--- src/rtl/uart_pkg.sv ---
// uart_pkg: shared types and timing helper for the UART transmitter
package uart_pkg;

    typedef enum logic [2:0] {IDLE, START, DATA, PARITY, STOP} uart_tx_state_t;

    typedef enum logic [1:0] {PAR_NONE, PAR_EVEN, PAR_ODD, PAR_NONE2} uart_parity_t;

    function automatic int clks_per_bit(input int clk_freq, input int baud);
        return clk_freq / baud;
    endfunction

endpackage

--- src/rtl/uart_tx_param_if.sv ---
// uart_tx_param_if: word handshake between a byte source and the UART transmitter
// parity_mode is present only when UART_TX_PARITY_EN is defined.
interface uart_tx_param_if #(
    parameter int DATA_BITS = 8
);
    import uart_pkg::*;

    logic [DATA_BITS-1:0] tx_data;
    logic                 tx_valid;
    logic                 tx_ready;
`ifdef UART_TX_PARITY_EN
    uart_parity_t         parity_mode;

    modport master (output tx_data, tx_valid, parity_mode, input tx_ready);
    modport slave  (input tx_data, tx_valid, parity_mode, output tx_ready);
`else
    modport master (output tx_data, tx_valid, input tx_ready);
    modport slave  (input tx_data, tx_valid, output tx_ready);
`endif

endinterface

--- src/rtl/uart_baud_gen.sv ---
// uart_baud_gen: bit-period counter with restart, flags the last and next-to-last cycle of a bit
module uart_baud_gen #(
    parameter int CPB = 2
) (
    input  logic clk,
    input  logic rst,
    input  logic restart,
    output logic bit_end,
    output logic almost_end
);
    localparam int CW = $clog2(CPB);

    logic [CW-1:0] cnt;

    assign bit_end    = cnt == CW'(CPB - 1);
    assign almost_end = cnt == CW'(CPB - 2);

    always_ff @(posedge clk) begin
        if (rst || restart || bit_end)
            cnt <= '0;
        else
            cnt <= cnt + CW'(1);
    end

endmodule

--- src/rtl/uart_tx_param.sv ---
// uart_tx_param: parametrised UART transmitter (start, data LSB first, optional parity, stop bits)
// Parity support and the parity_mode signal are compiled in with UART_TX_PARITY_EN.
module uart_tx_param
    import uart_pkg::*;
#(
    parameter int CLK_FREQ  = 100_000_000,
    parameter int BAUD_RATE = 9600,
    parameter int DATA_BITS = 8,
    parameter int STOP_BITS = 1
) (
    input  logic           clk,
    input  logic           rst,
    uart_tx_param_if.slave bus,
    output logic           tx,
    output logic           tx_busy
);
    localparam int CPB = clks_per_bit(CLK_FREQ, BAUD_RATE);
    localparam int IW  = $clog2(DATA_BITS);

    if (CPB < 2) begin : g_cpb_chk
        $error("uart_tx_param: CLKS_PER_BIT must be at least 2");
    end
    if (DATA_BITS < 5 || DATA_BITS > 9) begin : g_data_chk
        $error("uart_tx_param: DATA_BITS must be 5..9");
    end
    if (STOP_BITS < 1 || STOP_BITS > 2) begin : g_stop_chk
        $error("uart_tx_param: STOP_BITS must be 1 or 2");
    end

    uart_tx_state_t       state, state_n;
    logic [IW-1:0]        idx, idx_n;
    logic [DATA_BITS-1:0] sh, sh_n;
    logic                 ready, ready_n, tx_n, accept, bit_end, almost_end;
`ifdef UART_TX_PARITY_EN
    logic                 par, par_n, par_en, par_en_n;
`endif

    assign accept       = bus.tx_valid & ready;
    assign bus.tx_ready = ready;

    uart_baud_gen #(.CPB(CPB)) u_baud (
        .clk        (clk),
        .rst        (rst),
        .restart    (accept),
        .bit_end    (bit_end),
        .almost_end (almost_end)
    );

    always_comb begin
        state_n = state;
        idx_n   = idx;
        sh_n    = accept ? bus.tx_data : sh;
`ifdef UART_TX_PARITY_EN
        par_n    = accept ? (^bus.tx_data) ^ (bus.parity_mode == PAR_ODD) : par;
        par_en_n = accept ? (bus.parity_mode == PAR_EVEN || bus.parity_mode == PAR_ODD) : par_en;
`endif
        case (state)
            IDLE:   state_n = accept ? START : IDLE;
            START: begin
                state_n = bit_end ? DATA : START;
                idx_n   = '0;
            end
            DATA: if (bit_end) begin
                sh_n  = sh >> 1;
                idx_n = idx + IW'(1);
                if (idx == IW'(DATA_BITS - 1)) begin
                    idx_n = '0;
`ifdef UART_TX_PARITY_EN
                    state_n = par_en ? PARITY : STOP;
`else
                    state_n = STOP;
`endif
                end
            end
`ifdef UART_TX_PARITY_EN
            PARITY: state_n = bit_end ? STOP : PARITY;
`endif
            STOP: if (bit_end) begin
                idx_n = idx + IW'(1);
                if (idx == IW'(STOP_BITS - 1))
                    state_n = accept ? START : IDLE;
            end
            default: state_n = IDLE;
        endcase
        tx_n = (state_n == START) ? 1'b0 : (state_n == DATA) ? sh_n[0] : 1'b1;
`ifdef UART_TX_PARITY_EN
        if (state_n == PARITY)
            tx_n = par_n;
`endif
        // ready is registered, so raise it one cycle ahead of the final stop cycle
        ready_n = (state_n == IDLE) ||
                  (state_n == STOP && idx_n == IW'(STOP_BITS - 1) && almost_end);
    end

    always_ff @(posedge clk) begin
        if (rst) begin
            state   <= IDLE;
            idx     <= '0;
            sh      <= '0;
            tx      <= 1'b1;
            tx_busy <= 1'b0;
            ready   <= 1'b0;
`ifdef UART_TX_PARITY_EN
            par     <= 1'b0;
            par_en  <= 1'b0;
`endif
        end else begin
            state   <= state_n;
            idx     <= idx_n;
            sh      <= sh_n;
            tx      <= tx_n;
            tx_busy <= state_n != IDLE;
            ready   <= ready_n;
`ifdef UART_TX_PARITY_EN
            par     <= par_n;
            par_en  <= par_en_n;
`endif
        end
    end

endmodule

--- src/flat_wrapper.sv ---
// flat-port wrapper written by rule: the top's interface ports become plain ports
module uart_tx_param_flat import uart_pkg::*;
#(
    parameter int CLK_FREQ  = 100_000_000,
    parameter int BAUD_RATE = 9600,
    parameter int DATA_BITS = 8,
    parameter int STOP_BITS = 1
)
  (clk, rst, tx, tx_busy, bus_tx_data, bus_tx_valid, bus_tx_ready);
  uart_tx_param_if #(.DATA_BITS(DATA_BITS)) bus_i ();
  input  logic clk;
  input  logic rst;
  output logic tx;
  output logic tx_busy;
  input wire logic [$bits(bus_i.tx_data)-1:0] bus_tx_data;
  input wire logic [$bits(bus_i.tx_valid)-1:0] bus_tx_valid;
  output wire logic [$bits(bus_i.tx_ready)-1:0] bus_tx_ready;
  assign bus_i.tx_data = bus_tx_data;
  assign bus_i.tx_valid = bus_tx_valid;
  assign bus_tx_ready = bus_i.tx_ready;
  uart_tx_param #(.CLK_FREQ(CLK_FREQ), .BAUD_RATE(BAUD_RATE), .DATA_BITS(DATA_BITS), .STOP_BITS(STOP_BITS)) u_core (.clk(clk), .rst(rst), .bus(bus_i), .tx(tx), .tx_busy(tx_busy));
endmodule
--- config.mk ---
export PLATFORM = ihp-sg13g2
export DESIGN_NAME = uart_tx_param_flat
export DESIGN_NICKNAME = d
export VERILOG_FILES = /design/src/rtl/uart_pkg.sv /design/src/rtl/uart_tx_param_if.sv /design/src/rtl/uart_baud_gen.sv /design/src/rtl/uart_tx_param.sv /design/src/flat_wrapper.sv
export SDC_FILE = /design/constraint.sdc
export NUM_CORES = 1
export LEC_CHECK = 0
export BUFFER_PORTS_ARGS = -buffer_cell sg13g2_buf_2
export CORE_MARGIN = 24
export CORE_UTILIZATION = 45
export CTS_BUF_LIST = sg13g2_buf_4 sg13g2_buf_8
export DETAILED_ROUTE_END_ITERATION = 16
export GPL_TIMING_DRIVEN = 1
export SYNTH_ARGS = -nofsm -noshare
export SYNTH_HDL_FRONTEND = slang
export SYNTH_SLANG_ARGS = --single-unit
--- constraint.sdc ---
create_clock -name clk -period 2.4 [get_ports clk]
set_clock_uncertainty 0.05 [all_clocks]
set_input_delay 0.48 -clock clk [delete_from_list [all_inputs] [get_ports clk]]
set_output_delay 0.48 -clock clk [all_outputs]
set_load 0.1 [all_outputs]
--- ihp-sg13g2_excerpts/config.mk ---
# Excerpt of ihp-sg13g2/config.mk
# A value set with ?= is a default, which the design's own settings replace.
export DONT_USE_CELLS += \
sg13g2_lgcp_1 \
sg13g2_sighold \
sg13g2_slgcp_1 \
sg13g2_dfrbp_2
export MIN_ROUTING_LAYER    ?= Metal2
export MAX_ROUTING_LAYER    ?= Metal5
--- ihp-sg13g2_excerpts/tech.lef ---
# Excerpt of ihp-sg13g2/lef/sg13g2_tech.lef
LAYER Metal1
  TYPE ROUTING ;
  DIRECTION HORIZONTAL ;
  PITCH 0.42 ;
  WIDTH 0.16 ;
END Metal1
LAYER Metal2
  TYPE ROUTING ;
  DIRECTION VERTICAL ;
  PITCH 0.48 ;
  WIDTH 0.20 ;
END Metal2
LAYER Metal3
  TYPE ROUTING ;
  DIRECTION HORIZONTAL ;
  PITCH 0.42 ;
  WIDTH 0.20 ;
END Metal3
LAYER Metal4
  TYPE ROUTING ;
  DIRECTION VERTICAL ;
  PITCH 0.48 ;
  WIDTH 0.20 ;
END Metal4
LAYER Metal5
  TYPE ROUTING ;
  DIRECTION HORIZONTAL ;
  PITCH 0.42 ;
  WIDTH 0.20 ;
END Metal5
# Excerpt of ihp-sg13g2/lef/sg13g2_stdcell.lef
SITE CoreSite
  CLASS CORE ;
  SIZE 0.48 BY 3.78 ;
END CoreSite
--- ihp-sg13g2_excerpts/setRC.tcl ---
# Excerpt of ihp-sg13g2/setRC.tcl
# kohm/um and pF/um, for estimates until the routed wires are extracted.
set_layer_rc -layer Metal2 -resistance 2.53519E-03 -capacitance 1.69121E-04
set_layer_rc -layer Metal3 -resistance 1.54329E-03 -capacitance 1.82832E-04
set_layer_rc -layer Metal4 -resistance 6.31424E-04 -capacitance 1.66454E-04
set_layer_rc -layer Metal5 -resistance 6.84051E-04 -capacitance 8.57431E-05
set_wire_rc -signal -resistance 2.07259E-03 -capacitance 1.73072E-04
set_wire_rc -clock -resistance 2.48603E-03 -capacitance 1.44812E-04
--- ihp-sg13g2_excerpts/cells.lib ---
/* Parts of the Liberty data used for synthesis and timing (excerpt, values as in the source). It
   holds, for a selection of cell families, the type with the most instances after synthesis of the
   first run. Some cells of the worst setup path after layout of the first run are included. Some of
   that path's arcs have their delay table, in full. Where several tables fit an arc's edges, the
   slowest sets its delay; tables that set no delay on this path are left out. Other cells,
   attributes and tables are omitted. */
/* ihp-sg13g2/lib/sg13g2_stdcell_typ_1p20V_25C.lib */
library (sg13g2_stdcell_typ_1p20V_25C) {
  delay_model : table_lookup;
  capacitive_load_unit (1,pf);
  leakage_power_unit : "1pW";
  time_unit : "1ns";
  voltage_unit : "1V";
  nom_temperature : 25;
  nom_voltage : 1.2;
  operating_conditions (sg13g2_stdcell_typ_1p20V_25C) {
    process : 1;
    temperature : 25;
    voltage : 1.2;
  }
  lu_table_template (TIMING_DELAY_7x7ds1) {
    variable_1 : input_net_transition;
    variable_2 : total_output_net_capacitance;
  }
  cell (sg13g2_and2_1) {
    area : 9.072;
    cell_leakage_power : 137.61;
    pin (X) {
      direction : "output";
      function : "(A*B)";
      max_capacitance : 0.3;
    }
    pin (A) {
      direction : "input";
      capacitance : 0.00254256;
      rise_capacitance : 0.00254437;
      fall_capacitance : 0.00254074;
    }
    pin (B) {
      direction : "input";
      capacitance : 0.00253612;
      rise_capacitance : 0.0025895;
      fall_capacitance : 0.00248274;
    }
  }
  cell (sg13g2_buf_1) {
    area : 7.2576;
    pin (X) {
      direction : "output";
      function : "A";
      max_capacitance : 0.3;
      timing () {
        related_pin : "A";
        timing_sense : positive_unate;
        timing_type : combinational;
        cell_rise (TIMING_DELAY_7x7ds1) {
          index_1 ("0.0186, 0.0966, 0.174, 0.3294, 0.6408, 1.263, 2.5074");
          index_2 ("0.001, 0.0234, 0.039, 0.0648, 0.108, 0.18, 0.3");
          values ( \
            "0.0497009, 0.115315, 0.158891, 0.230819, 0.350969, 0.551218, 0.884669", \
            "0.0829743, 0.149228, 0.192875, 0.26469, 0.385024, 0.585176, 0.91895", \
            "0.103788, 0.170779, 0.214343, 0.286279, 0.406452, 0.606907, 0.940268", \
            "0.132908, 0.202704, 0.246186, 0.317797, 0.437829, 0.63809, 0.971759", \
            "0.172056, 0.249008, 0.292117, 0.363637, 0.483223, 0.683356, 1.01661", \
            "0.224761, 0.315172, 0.358203, 0.429152, 0.5489, 0.747993, 1.08054", \
            "0.295565, 0.406667, 0.45348, 0.525325, 0.64542, 0.845755, 1.1786" \
          );
        }
      }
    }
    pin (A) {
      direction : "input";
      capacitance : 0.00226339;
      rise_capacitance : 0.00229273;
      fall_capacitance : 0.00223405;
    }
  }
  cell (sg13g2_dfrbpq_1) {
    area : 48.9888;
    cell_leakage_power : 510.516;
    pin (Q) {
      direction : "output";
      function : "IQ";
      max_capacitance : 0.3;
    }
    pin (CLK) {
      direction : "input";
      capacitance : 0.00276968;
      rise_capacitance : 0.00296935;
      fall_capacitance : 0.00253673;
    }
    pin (D) {
      direction : "input";
      capacitance : 0.00141962;
      rise_capacitance : 0.00140953;
      fall_capacitance : 0.00142972;
    }
    pin (RESET_B) {
      direction : "input";
      capacitance : 0.00508666;
      rise_capacitance : 0.00509659;
      fall_capacitance : 0.00507838;
    }
    ff (IQ,IQN) {
      clear : "RESET_B'";
      clocked_on : "CLK";
      next_state : "D";
    }
  }
  cell (sg13g2_mux2_1) {
    area : 18.144;
    pin (X) {
      direction : "output";
      function : "(!S*A0)+(S*A1)";
      max_capacitance : 0.3;
      timing () {
        related_pin : "S";
        timing_sense : positive_unate;
        timing_type : combinational;
        when : "(!A0 * A1)";
        cell_fall (TIMING_DELAY_7x7ds1) {
          index_1 ("0.0186, 0.0966, 0.174, 0.3294, 0.6408, 1.263, 2.5074");
          index_2 ("0.001, 0.0234, 0.039, 0.0648, 0.108, 0.18, 0.3");
          values ( \
            "0.108231, 0.174103, 0.210186, 0.268315, 0.364718, 0.52482, 0.791297", \
            "0.13872, 0.20482, 0.241274, 0.299409, 0.395742, 0.555853, 0.822246", \
            "0.160688, 0.228133, 0.264794, 0.323126, 0.419581, 0.579726, 0.846489", \
            "0.194421, 0.265247, 0.302119, 0.360774, 0.4575, 0.617735, 0.884337", \
            "0.242293, 0.319649, 0.357619, 0.416473, 0.513441, 0.673999, 0.940927", \
            "0.305747, 0.394415, 0.434667, 0.494957, 0.591891, 0.752426, 1.01931", \
            "0.392534, 0.498699, 0.543199, 0.606752, 0.705641, 0.86717, 1.13446" \
          );
        }
      }
    }
    pin (A0) {
      direction : "input";
      capacitance : 0.00278055;
      rise_capacitance : 0.00282301;
      fall_capacitance : 0.00273808;
    }
    pin (A1) {
      direction : "input";
      capacitance : 0.00288461;
      rise_capacitance : 0.0029269;
      fall_capacitance : 0.00284232;
    }
    pin (S) {
      direction : "input";
      capacitance : 0.00505031;
      rise_capacitance : 0.00509659;
      fall_capacitance : 0.00500403;
    }
  }
  cell (sg13g2_nand2_1) {
    area : 7.2576;
    cell_leakage_power : 81.2456;
    pin (Y) {
      direction : "output";
      function : "!(A*B)";
      max_capacitance : 0.3;
    }
    pin (A) {
      direction : "input";
      capacitance : 0.00288593;
      rise_capacitance : 0.00292764;
      fall_capacitance : 0.00284422;
    }
    pin (B) {
      direction : "input";
      capacitance : 0.00297812;
      rise_capacitance : 0.00309603;
      fall_capacitance : 0.0028602;
    }
  }
  cell (sg13g2_nor2_1) {
    area : 7.2576;
    cell_leakage_power : 82.9235;
    pin (Y) {
      direction : "output";
      function : "!(A+B)";
      max_capacitance : 0.3;
    }
    pin (A) {
      direction : "input";
      capacitance : 0.00304068;
      rise_capacitance : 0.00301218;
      fall_capacitance : 0.00306918;
    }
    pin (B) {
      direction : "input";
      capacitance : 0.00291906;
      rise_capacitance : 0.00299277;
      fall_capacitance : 0.00284534;
    }
  }
  cell (sg13g2_or2_1) {
    area : 9.072;
    pin (X) {
      direction : "output";
      function : "(A+B)";
      max_capacitance : 0.3;
      timing () {
        related_pin : "A";
        timing_sense : positive_unate;
        timing_type : combinational;
        cell_fall (TIMING_DELAY_7x7ds1) {
          index_1 ("0.0186, 0.0966, 0.174, 0.3294, 0.6408, 1.263, 2.5074");
          index_2 ("0.001, 0.0234, 0.039, 0.0648, 0.108, 0.18, 0.3");
          values ( \
            "0.0927283, 0.157376, 0.193404, 0.251186, 0.347438, 0.507274, 0.773598", \
            "0.122088, 0.187558, 0.223618, 0.281505, 0.377676, 0.537585, 0.803749", \
            "0.142595, 0.209748, 0.246085, 0.304107, 0.400403, 0.56034, 0.826462", \
            "0.172335, 0.242905, 0.279786, 0.338107, 0.434607, 0.594686, 0.861024", \
            "0.213307, 0.291009, 0.328787, 0.387454, 0.484162, 0.64445, 0.910705", \
            "0.26711, 0.357022, 0.396859, 0.456482, 0.553222, 0.713341, 0.979829", \
            "0.336375, 0.446058, 0.490839, 0.553883, 0.653295, 0.813734, 1.08136" \
          );
        }
      }
    }
    pin (A) {
      direction : "input";
      capacitance : 0.00246875;
      rise_capacitance : 0.0024593;
      fall_capacitance : 0.00247819;
    }
    pin (B) {
      direction : "input";
      capacitance : 0.00229712;
      rise_capacitance : 0.00234896;
      fall_capacitance : 0.00224527;
    }
  }
  cell (sg13g2_xor2_1) {
    area : 14.5152;
    cell_leakage_power : 184.817;
    pin (X) {
      direction : "output";
      function : "(A^B)";
      max_capacitance : 0.3;
    }
    pin (A) {
      direction : "input";
      capacitance : 0.00574527;
      rise_capacitance : 0.00581365;
      fall_capacitance : 0.00567688;
    }
    pin (B) {
      direction : "input";
      capacitance : 0.00513561;
      rise_capacitance : 0.00521677;
      fall_capacitance : 0.00505445;
    }
  }
}
Use of the excerpt's cells after synthesis of the first run
- instances and area (cell ; number ; total area (µm²)):
    dfrbpq_1 ; 31 ; 1518.7
    nor2_1 ; 30 ; 217.7
    and2_1 ; 17 ; 154.2
    xor2_1 ; 10 ; 145.2
    nand2_1 ; 10 ; 72.6
    buf_1 ; 6 ; 43.5
    or2_1 ; 4 ; 36.3
    mux2_1 ; 2 ; 36.3
    other types (21) ; 72 ; 803.7
    all cells ; 182 ; 3028.2

Worst setup path after layout of the first run, arc by arc
Extracted parasitics: loads include the wires, and delays are computed at the effective capacitance, not at the whole load.
- kind: flip-flop to flip-flop
- launch clock arrival: 0.2148 ns
- arcs (cell ; timing arc ; edge in and out ; input wire delay (ns) ; slew at the input (ns) ; fanout ; load capacitance (pF) ; arc delay (ns)):
    dfrbpq_1 ; CLK to Q ; rise to fall ; 0.0000 ; 0.0351 ; 5 ; 0.0212 ; 0.2116
    or4_1 ; C to X ; fall to fall ; 0.0002 ; 0.0728 ; 2 ; 0.0112 ; 0.2234
    nor4_2 ; A to Y ; fall to rise ; 0.0001 ; 0.0668 ; 4 ; 0.0162 ; 0.2184
    buf_1 ; A to X ; rise to rise ; 0.0002 ; 0.1948 ; 8 ; 0.0344 ; 0.2056
    nand2_2 ; A to Y ; rise to fall ; 0.0003 ; 0.1465 ; 7 ; 0.0350 ; 0.1575
    mux2_1 ; S to X ; fall to fall ; 0.0002 ; 0.1351 ; 2 ; 0.0064 ; 0.1659
    or2_1 ; A to X ; fall to fall ; 0.0000 ; 0.0437 ; 1 ; 0.0034 ; 0.1090
    a21o_1 ; A2 to X ; fall to fall ; 0.0000 ; 0.0299 ; 1 ; 0.0021 ; 0.1084
- arrival: 1.6158 ns
- required time: 2.4589 ns
- setup slack: 0.8431 ns

==> results of run 1 <==
==> power by group <==
part	switching, mW	internal, mW	total [mW]
clock	0.123	0.138	0.261
sequential	0.00845	0.716	0.725
combinational	0.0408	0.0217	0.0625
total	0.172	0.876	1.05
==> routing by layer <==
layer | track usage [%] | up-vias | routed length, um
Metal3 | 6.105 | 36 | 1924
Metal4 | 0 | 2 | 161
Metal1 | - | 736 | -
Metal2 | 10.97 | 581 | 2583
Metal5 | 0 | - | 4
==> area by class of cell <==
type                    count  area share [%]
repair buffers             22           5.230
tie cells                  31           6.422
inverters                   4          0.6214
clock buffers               9           3.729
flip-flops and latches     31           43.35
multi-input cells         138           40.50
clock inverters             1          0.1554
==> worst max-delay path: stages, from the launching register on <==
cell	delay [ps]
dfrbpq_1	210
or4_1	220
nor4_2	220
buf_1	210
nand2_2	160
mux2_1	170
or2_1	110
a21o_1	110
==> synthesized netlist by cell type (all sizes together) (2+ instances only) <==
library cell | instances | share of area (%)
a21o | 3 | 1.3
a21oi | 7 | 2.1
a221oi | 9 | 4.3
and2 | 17 | 5.1
and4 | 5 | 2.4
buf | 8 | 2.0
dfrbpq | 31 | 50
inv | 4 | 0.72
mux2 | 2 | 1.2
nand2 | 11 | 2.8
nand2b | 2 | 0.60
nand3 | 6 | 1.8
nand4 | 4 | 1.4
nor2 | 30 | 7.2
nor2b | 3 | 0.90
nor3 | 9 | 2.7
nor4 | 4 | 1.8
or2 | 4 | 1.2
or4 | 3 | 1.4
xnor2 | 5 | 2.4
xor2 | 10 | 4.8
==> cells by family (layout without fill, tap and decap cells) <==
kind of cell / Yosys count / count (layout) / synth area share, %
simple gates: 100 / 100 / 30.14
mux: 2 / 2 / 1.198
buf+inv: 12 / 36 / 2.756
flops: 31 / 31 / 50.15
other cells: 1 / 31 / 0.2397
compound gates: 21 / 21 / 8.327
xor+xnor: 15 / 15 / 7.190
==> path summary, 6_finish.rpt <==
path / to / start / depth (start not counted) / slack [ps]
max: u_core.tx$_SDFF_PP1_ / u_core.u_baud.cnt[8]$_SDFF_PP0_ / 7 / 840
min: u_core.sh[7]$_SDFF_PP0_ / u_core.sh[7]$_SDFF_PP0_ / 2 / 260
max reg2reg: u_core.tx$_SDFF_PP1_ / u_core.u_baud.cnt[8]$_SDFF_PP0_ / 7 / 840
min reg2reg: u_core.sh[7]$_SDFF_PP0_ / u_core.sh[7]$_SDFF_PP0_ / 2 / 260
==> state kept, by name, indices dropped and copies added, names as in the netlist <==
register,count
u_core.state,3
u_core.idx,3
u_core.sh,8
u_core.u_baud.cnt,14
u_core.tx,1
u_core.tx_busy,1
u_core.bus.tx_ready,1
==> stage by stage <==
step / worst slack (ps) / instances
2_1_floorplan: 986.7 / 212
3_3_place_gp: 868.7 / 226
3_5_place_dp: 846.1 / 226
4_1_cts: 836.3 / 236
5_1_grt: 730.1 / 236
6_report: 843.1 / 236
==> flow_metrics.env, run 1 <==
export IMPL_wire_per_inst_um=19.81
export IMPL_post_route_util_pct=54.09
export IMPL_ctsHoldBuffers=0
export IMPL_multi_input_area_um2=1419
export IMPL_diodes=0
export IMPL_whs_ps=263.7
export IMPL_clock_latency_ps=220
export IMPL_cp_max_fo=8
export IMPL_grtUsageTotal_pct=4.127
export IMPL_final_cell_mix="dfrbpq_1, tiehi, nor2_1"
export IMPL_synth_area_um2=3028
export IMPL_wl_um=4674
export IMPL_rows=21
export IMPL_grt_pass1_wl_um=7884
export IMPL_tightest_slew_ps=215.7
export IMPL_core_area_um2=6477
export IMPL_relSlewSlack_pct=91.40
export IMPL_yosys_warnings=1
export IMPL_dpl_hpwl_um=3538
export IMPL_p_per_area_nw_per_um2=299.2
export IMPL_period_share_pct=64.87
export IMPL_io_pins=14
export IMPL_finalNetCount=248
export IMPL_setup_viol=0
export IMPL_antenna_found_initial=0
export IMPL_die_h_um=130.0
export IMPL_grt_max_degree=9
export IMPL_path_clk_slew_ps=40
export IMPL_cts_htree_levels=3
export IMPL_tns_ps=0
export IMPL_hold_path_class="reg -> reg"
export IMPL_syn_avg_cell_area_um2=16.64
export IMPL_nFillCells=392
export IMPL_cts_buffers=9
export IMPL_cts_setup_buffers=0
export IMPL_hold_viol=0
export IMPL_initial_core_util_pct=46.75
export IMPL_areaGrowthSynthToFinish_pct=15.70
export IMPL_stdcell_area_um2=3504
export IMPL_cts_resized=0
export IMPL_drt_iter0_drc=89
export IMPL_fmax_ghz=0.6423
export IMPL_via_per_inst=5.742
export IMPL_layout_min_cycle_time_ps=1557
export IMPL_timing_final_max_slew_violations=0
export IMPL_rsz0062_at_grt="no"
export IMPL_status="complete, no violations"
export IMPL_drv_cap=0
export IMPL_yosysUniqueCellTypes=29
export IMPL_detailed_place_area_um2=3368
export IMPL_peakVddDrop_v=0.004649
export IMPL_gp_congestion=0.4911
export IMPL_post_route_cells_drive_above_1_share_pct=10.17
export IMPL_p_leak_nw=192.9
export IMPL_synth_seq_cells=31
export IMPL_cts_buffer_depth=2
export IMPL_ys_seq_area_share_pct=50.15
export IMPL_drtAntennaViolNets=0
export IMPL_grt_pass1_vias=1372
export IMPL_drv_fanout=0
export IMPL_grt_overflow_total=0
export IMPL_start_kind="register"
export IMPL_vias=1355
export IMPL_drc=0
export IMPL_die_w_um=130.0
export IMPL_cts_root_buf="buf_4"
export IMPL_critPathKind="reg -> reg"
export IMPL_arrival_ps=1620
export IMPL_critPathCaptureType="register"
export IMPL_tritoncts="built"
export IMPL_port_buffers=13
export IMPL_regArea_um2=1519
export IMPL_dieArea_um2=16910
export IMPL_dr_pass1_iters=4
export IMPL_worstPathRequired_ps=2460
export IMPL_clkSinkCount=31
export IMPL_syn_instance_count=182
export IMPL_taps=0
export IMPL_fin_total_pwr_mw=1.048
export IMPL_dominantRegCellSynth="dfrbpq_1"
No activity file was read; power rests on OpenSTA's default activity.
==> run 2, diff against run 1 <==
--- a/config.mk
+++ b/config.mk
@@ -5,12 +5,14 @@
 export SDC_FILE = /design/constraint.sdc
 export NUM_CORES = 1
 export LEC_CHECK = 0
+export ABC_AREA = 1
 export BUFFER_PORTS_ARGS = -buffer_cell sg13g2_buf_2
 export CORE_MARGIN = 24
 export CORE_UTILIZATION = 45
 export CTS_BUF_LIST = sg13g2_buf_4 sg13g2_buf_8
 export DETAILED_ROUTE_END_ITERATION = 16
 export GPL_TIMING_DRIVEN = 1
+export PLACE_DENSITY = 0.67
 export SYNTH_ARGS = -nofsm -noshare
 export SYNTH_HDL_FRONTEND = slang
 export SYNTH_SLANG_ARGS = --single-unit
==> constraint.sdc (replaced) <==
create_clock -name clk -period 1.35 [get_ports clk]
set_clock_uncertainty 0.05 [all_clocks]
set_input_delay 0.27 -clock clk [delete_from_list [all_inputs] [get_ports clk]]
set_output_delay 0.27 -clock clk [all_outputs]
set_load 0.1 [all_outputs]
==> flow_metrics.env, run 2 <==
export IMPL_status="complete, no violations"
export IMPL_grt_pass1_vias=1318
export IMPL_dp_slack_ps=5.001
export IMPL_syn_instance_count=189
export IMPL_cts_buffers=9
export IMPL_period_share_pct=95.60
export IMPL_hold_path_class="in -> reg"
export IMPL_tritoncts="built"
export IMPL_gp_congestion=0.4523
export IMPL_rows=20
export IMPL_yosys_area_top_type="dfrbpq_1"
export IMPL_min_to="u_core.sh[7]$_SDFF_PP0_"
export IMPL_arrival_ps=1330
export IMPL_hold_viol=0
export IMPL_setup_viol=0
export IMPL_grtUsageTotal_pct=4.003
export IMPL_path_clk_slew_ps=40
export IMPL_worstReg2RegStart="u_core.u_baud.cnt[6]$_SDFF_PP0_"
export IMPL_drv_cap=0
export IMPL_drv_fanout=0
export IMPL_largest_register_ffs=14
export IMPL_tns_ps=0
export IMPL_port_buffers=13
export IMPL_clock_latency_ps=210
export IMPL_drc=0
export IMPL_post_route_cells_drive_above_1_share_pct=15.95
export IMPL_grt_max_degree=9
export IMPL_tightest_slew_ps=215.3
export IMPL_dpl_hpwl_um=3458
export IMPL_cp_max_fo=7
export IMPL_rsz0062_at_grt="yes"
export IMPL_fin_total_pwr_mw=1.861
export IMPL_yosysTopAreaCellShare_pct=52.94
export IMPL_final_cell_mix="dfrbpq_1, tiehi, nor2_1"
export IMPL_io_pins=14
export IMPL_final_setup_worst_slack_ps=59.36
export IMPL_finalNetCount=269
export IMPL_critPathKind="reg -> reg"
export IMPL_yosysMostFrequentCell="dfrbpq_1"
export IMPL_peakVddDrop_v=0.005654
export IMPL_r2r_end="u_core.bus.tx_ready$_SDFF_PP0_"
export IMPL_start_kind="register"
export IMPL_timing_final_max_slew_violations=0
export IMPL_grt_overflow_total=0
export IMPL_wire_per_inst_um=16.93
export IMPL_cpMaxStageDelayCell="dfrbpq_1"
export IMPL_cts_root_buf="buf_4"
export IMPL_drt_iter0_drc=63
export IMPL_drtAntennaViolNets=0
export IMPL_hold_depth=3
export IMPL_top_regs="u_core.u_baud.cnt: 14 flops, u_core.sh: 8 flops"
export IMPL_ys_top_cells_by_count="dfrbpq_1, nor2_1, nor3_1"
export IMPL_r2r_setup_slack_ps=60
export IMPL_dr_pass1_iters=4
export IMPL_worst_path_buf_inv=1
export IMPL_hp_start="bus_tx_data[7]"
export IMPL_yosysUniqueCellTypes=25
export IMPL_p_per_area_nw_per_um2=532.9
export IMPL_critPathCaptureType="register"
export IMPL_worstPathRequired_ps=1390
export IMPL_synth_area_um2=2869
export IMPL_fmax_ghz=0.7748
export IMPL_synth_seq_cells=31
export IMPL_taps=0
export IMPL_crit_chain="nor2_1 -> nand3_1 -> nor3_2 -> buf_8 -> nand2_2 -> nand2b_2 -> nand2_1 -> nor2_1 -> nand2_1 -> a21oi_2"
export IMPL_relSlewSlack_pct=91.41
export IMPL_areaGrowthSynthToFinish_pct=21.76
export IMPL_dominantRegCellSynth="dfrbpq_1"
export IMPL_die_w_um=127.8
export IMPL_r2r_cells=10
export IMPL_via_per_inst=5.047
export IMPL_ys_seq_area_share_pct=52.94
export IMPL_stdcell_count=257
export IMPL_dieArea_um2=16340
export IMPL_slowest_delay_ps=200
export IMPL_place_inst=242
export IMPL_initial_core_util_pct=47.62
export IMPL_vias=1297
export IMPL_antenna_found_initial=0
export IMPL_core_area_um2=6024
export IMPL_layout_min_cycle_time_ps=1291
export IMPL_syn_avg_cell_area_um2=15.18
export IMPL_regMostFlops="u_core.u_baud.cnt"
export IMPL_clkSinkCount=31
export IMPL_wl_um=4352
export IMPL_cts_buffer_depth=2
export IMPL_die_h_um=127.8
export IMPL_yosys_warnings=1
export IMPL_p_leak_nw=172.9
export IMPL_synth_area_leaders="dfrbpq_1, nor2_1, nor3_1, nand2_1, nor2b_1"
export IMPL_diodes=0
export IMPL_grt_pass1_wl_um=7185
export IMPL_cts_htree_levels=3
export IMPL_critPathTopFamily="simple AND/OR/NAND/NOR gates"
-- run 2: worst max-delay path by stage --
stage	startpoint	to	cells after the start
global route	u_core.u_baud.cnt[6]$_SDFF_PP0_	u_core.bus.tx_ready$_SDFF_PP0_	10
finish	u_core.u_baud.cnt[6]$_SDFF_PP0_	u_core.bus.tx_ready$_SDFF_PP0_	10
CTS	u_core.u_baud.cnt[0]$_SDFF_PP0_	u_core.u_baud.cnt[9]$_SDFF_PP0_	8
global placement	u_core.u_baud.cnt[0]$_SDFF_PP0_	u_core.u_baud.cnt[9]$_SDFF_PP0_	8
detailed placement	u_core.u_baud.cnt[0]$_SDFF_PP0_	u_core.bus.tx_ready$_SDFF_PP0_	11
floorplan	u_core.bus.tx_ready$_SDFF_PP0_	u_core.sh[1]$_SDFF_PP0_	6
-- run 2: worst reg2reg max path, stage by stage, from the launching register on --
cell,delay (ps)
dfrbpq_1,200
nor2_1,70
nand3_1,130
nor3_2,190
buf_8,130
nand2_2,60
nand2b_2,40
nand2_1,60
nor2_1,90
nand2_1,80
a21oi_2,80
-- run 2: timing repair --
item	in CTS	in global routing
hold buffers	0	0
endpoints found under the setup margin	1	11
gates resized for setup	1	2
pin swaps	0	3
setup buffers	0	5
-- run 2: layer usage --
metal | wire length [um] | global-route usage [%]
Metal2 | 2356 | 10.02
Metal3 | 1932 | 6.412
Metal4 | 63 | 0
Metal5 | 0 | 0
-- run 2: through the flow --
stage,cell area [um2],hold WS (ps),util [%]
after floorplan,3086,217.3,-
after global routing,3493,226.2,57.98
after global placement,3293,236.2,54.67
after CTS,3431,217.7,56.96
after detailed placement,3293,237.7,54.67
final,3493,225.1,57.98
-- run 2: cell families after synthesis --
family                 count (synthesis)  synth area share, %
buffers and inverters                 23                4.744
other                                  1               0.2530
flip-flops                            31                52.94
AO/OA/AOI/OAI                         21                6.893
AND/OR/NAND/NOR                      112                34.54
multiplexers                           1               0.6325
-- run 2: cell type report --
class                           instances  area [um2]
Fill cell                             331        2531
Sequential cell                        31        1519
Multi-Input combinational cell        134        1207
Timing Repair Buffer                   31       290.3
Tie cell                               31       225.0
Clock buffer                            9       130.6
Inverter                               20       116.1
Clock inverter                          1       5.443
-- run 2: where the power goes --
| part | internal, mW | switching [mW] |
|---|---|---|
| sequential | 1.27 | 0.00920 |
| clock | 0.245 | 0.205 |
| combinational | 0.0470 | 0.0794 |
| total | 1.57 | 0.294 |
==> run 3, diff against run 2 <==
--- a/config.mk
+++ b/config.mk
@@ -13,6 +13,7 @@
 export DETAILED_ROUTE_END_ITERATION = 16
 export GPL_TIMING_DRIVEN = 1
 export PLACE_DENSITY = 0.67
+export SETUP_SLACK_MARGIN = 0.15
 export SYNTH_ARGS = -nofsm -noshare
 export SYNTH_HDL_FRONTEND = slang
 export SYNTH_SLANG_ARGS = --single-unit
==> flow_metrics.env, run 3 (synthesized netlist as in run 2, its figures left out) <==
export IMPL_dpl_hpwl_um=3342
export IMPL_rows=20
export IMPL_nFillCells=315
export IMPL_tightest_slew_ps=228.2
export IMPL_routed_wl_metal4_um=94
export IMPL_grt_max_degree=9
export IMPL_port_buffers=13
export IMPL_taps=0
export IMPL_grt_pass1_wl_um=7776
export IMPL_cts_root_buf="buf_4"
export IMPL_top_regs="u_core.u_baud.cnt: 14 flops, u_core.sh: 8 flops"
export IMPL_layout_commonest_cell="buf_1"
export IMPL_hold_viol=0
export IMPL_wire_per_inst_um=17.77
export IMPL_crit_end="u_core.bus.tx_ready$_SDFF_PP0_"
export IMPL_critPathCaptureType="register"
export IMPL_tritoncts="built"
export IMPL_status="complete, no violations"
export IMPL_clock_latency_ps=230
export IMPL_drv_fanout=0
export IMPL_fmax_ghz=0.7633
export IMPL_gp_congestion=0.4505
export IMPL_dr_pass1_iters=4
export IMPL_worstReg2RegStart="u_core.u_baud.cnt[8]$_SDFF_PP0_"
export IMPL_metal3WireLength_um=2139
export IMPL_peakVddDrop_v=0.003232
export IMPL_areaGrowthSynthToFinish_pct=40.35
export IMPL_largest_register_ffs=14
export IMPL_r2r_cells=12
export IMPL_drtAntennaViolNets=0
export IMPL_hold_path_class="in -> reg"
export IMPL_dieArea_um2=16340
export IMPL_setup_viol=0
export IMPL_whs_ps=215.4
export IMPL_fin_total_pwr_mw=1.952
export IMPL_critPathKind="reg -> reg"
export IMPL_antenna_found_initial=0
export IMPL_vias=1486
export IMPL_timing_final_max_slew_violations=0
export IMPL_r2r_setup_slack_ps=40
export IMPL_via_per_inst=5.054
export IMPL_diodes=0
export IMPL_cp_max_fo=2
export IMPL_period_share_pct=97.04
export IMPL_worstPathRequired_ps=1400
export IMPL_p_per_area_nw_per_um2=484.8
export IMPL_wl_metal2_um=2990
export IMPL_regArea_um2=1542
export IMPL_initial_core_util_pct=47.62
export IMPL_drt_iter0_drc=108
export IMPL_core_area_um2=6024
export IMPL_wl_um=5224
export IMPL_drc=0
export IMPL_io_pins=14
export IMPL_drv_cap=0
export IMPL_startpoint="u_core.u_baud.cnt[8]$_SDFF_PP0_"
export IMPL_die_h_um=127.8
export IMPL_p_leak_nw=145.5
export IMPL_cts_buffer_depth=2
export IMPL_r2r_end="u_core.bus.tx_ready$_SDFF_PP0_"
export IMPL_post_route_cells_drive_above_1_share_pct=31.97
export IMPL_grt_pass1_vias=1443
export IMPL_final_setup_worst_slack_ps=39.98
export IMPL_regMostFlops="u_core.u_baud.cnt"
export IMPL_cts_buffers=9
export IMPL_cts_htree_levels=3
export IMPL_layout_min_cycle_time_ps=1310
export IMPL_finalNetCount=300
export IMPL_rsz0062_at_grt="yes"
export IMPL_arrival_ps=1360
export IMPL_die_w_um=127.8
export IMPL_grtUsageTotal_pct=4.348
export IMPL_relSlewSlack_pct=90.90
export IMPL_start_kind="register"
export IMPL_clkSinkCount=31
export IMPL_multi_input_area_um2=1346
export IMPL_final_cell_mix="buf_1, tiehi, inv_1"
export IMPL_path_clk_slew_ps=40
export IMPL_grt_overflow_total=0
export IMPL_dp_slack_ps=-0.7557
==> run 3: cell count changes in the layout (fill, tap and decap cells not counted), sizes merged <==
| cell | change |
|---|---|
| buf | +31 |
| inv | +6 |
==> run 3: area by class of cell <==
class	instances	share of cell area (%)
clock buffer	9	3.245
clock inverter	7	0.9464
inverter	20	3.335
multi-input combinational	134	33.44
sequential	31	38.31
tie	31	5.588
timing repair buffer	62	15.14
==> run 3: report_power, final <==
part | switching, mW | total [mW] | internal, mW
combinational | 0.0924 | 0.163 | 0.0703
sequential | 0.00980 | 1.29 | 1.28
clock | 0.243 | 0.502 | 0.259
total | 0.345 | 1.95 | 1.61
==> run 3: worst min path at each step <==
stage	startpoint	slack [ps]	cells past startpoint	end
floorplan	u_core.u_baud.cnt[0]$_SDFF_PP0_	220	1	u_core.u_baud.cnt[0]$_SDFF_PP0_
global placement	u_core.u_baud.cnt[0]$_SDFF_PP0_	240	1	u_core.u_baud.cnt[0]$_SDFF_PP0_
detailed placement	u_core.u_baud.cnt[0]$_SDFF_PP0_	250	1	u_core.u_baud.cnt[0]$_SDFF_PP0_
CTS	bus_tx_data[7]	210	3	u_core.sh[7]$_SDFF_PP0_
global route	bus_tx_data[7]	220	3	u_core.sh[7]$_SDFF_PP0_
finish	bus_tx_data[7]	220	3	u_core.sh[7]$_SDFF_PP0_
==> run 3: critical path, cell delays in order (launching register included) <==
cell	delay, ps
dfrbpq_2	190
nor2_1	60
nand3_1	140
buf_1	100
buf_1	60
buf_1	60
buf_1	60
buf_2	80
nor4_2	120
nand2_1	90
nor2_2	70
nand2_2	50
a21oi_2	50
==> run 3: what timing repair did <==
action	4_1_cts	5_1_grt
endpoints found under the hold margin	0	0
gates resized for setup	13	50
setup buffers	20	16
pin swaps	10	21
hold buffers	0	0
endpoints found under the setup margin	15	28
==> run 3: metrics by stage <==
stage	TNS [ps]	util (%)	instances	instance area (um2)
after CTS	0	60.57	278	3649
after floorplan	0	-	219	3088
after global routing	-110.6	66.84	294	4026
final	0	66.84	294	4026
after detailed placement	-0.7557	54.70	242	3295
after global placement	0	54.70	242	3295
==> run 3: layer usage <==
| metal | part of all wire (%) | GRT usage [%] | vias to the layer above |
|---|---|---|---|
| Metal2 | 57 | 10.59 | 644 |
| Metal1 | - | - | 820 |
| Metal3 | 41 | 7.119 | 22 |
| Metal5 | 0 | 0 | - |
| Metal4 | 1.8 | 0.08636 | 0 |
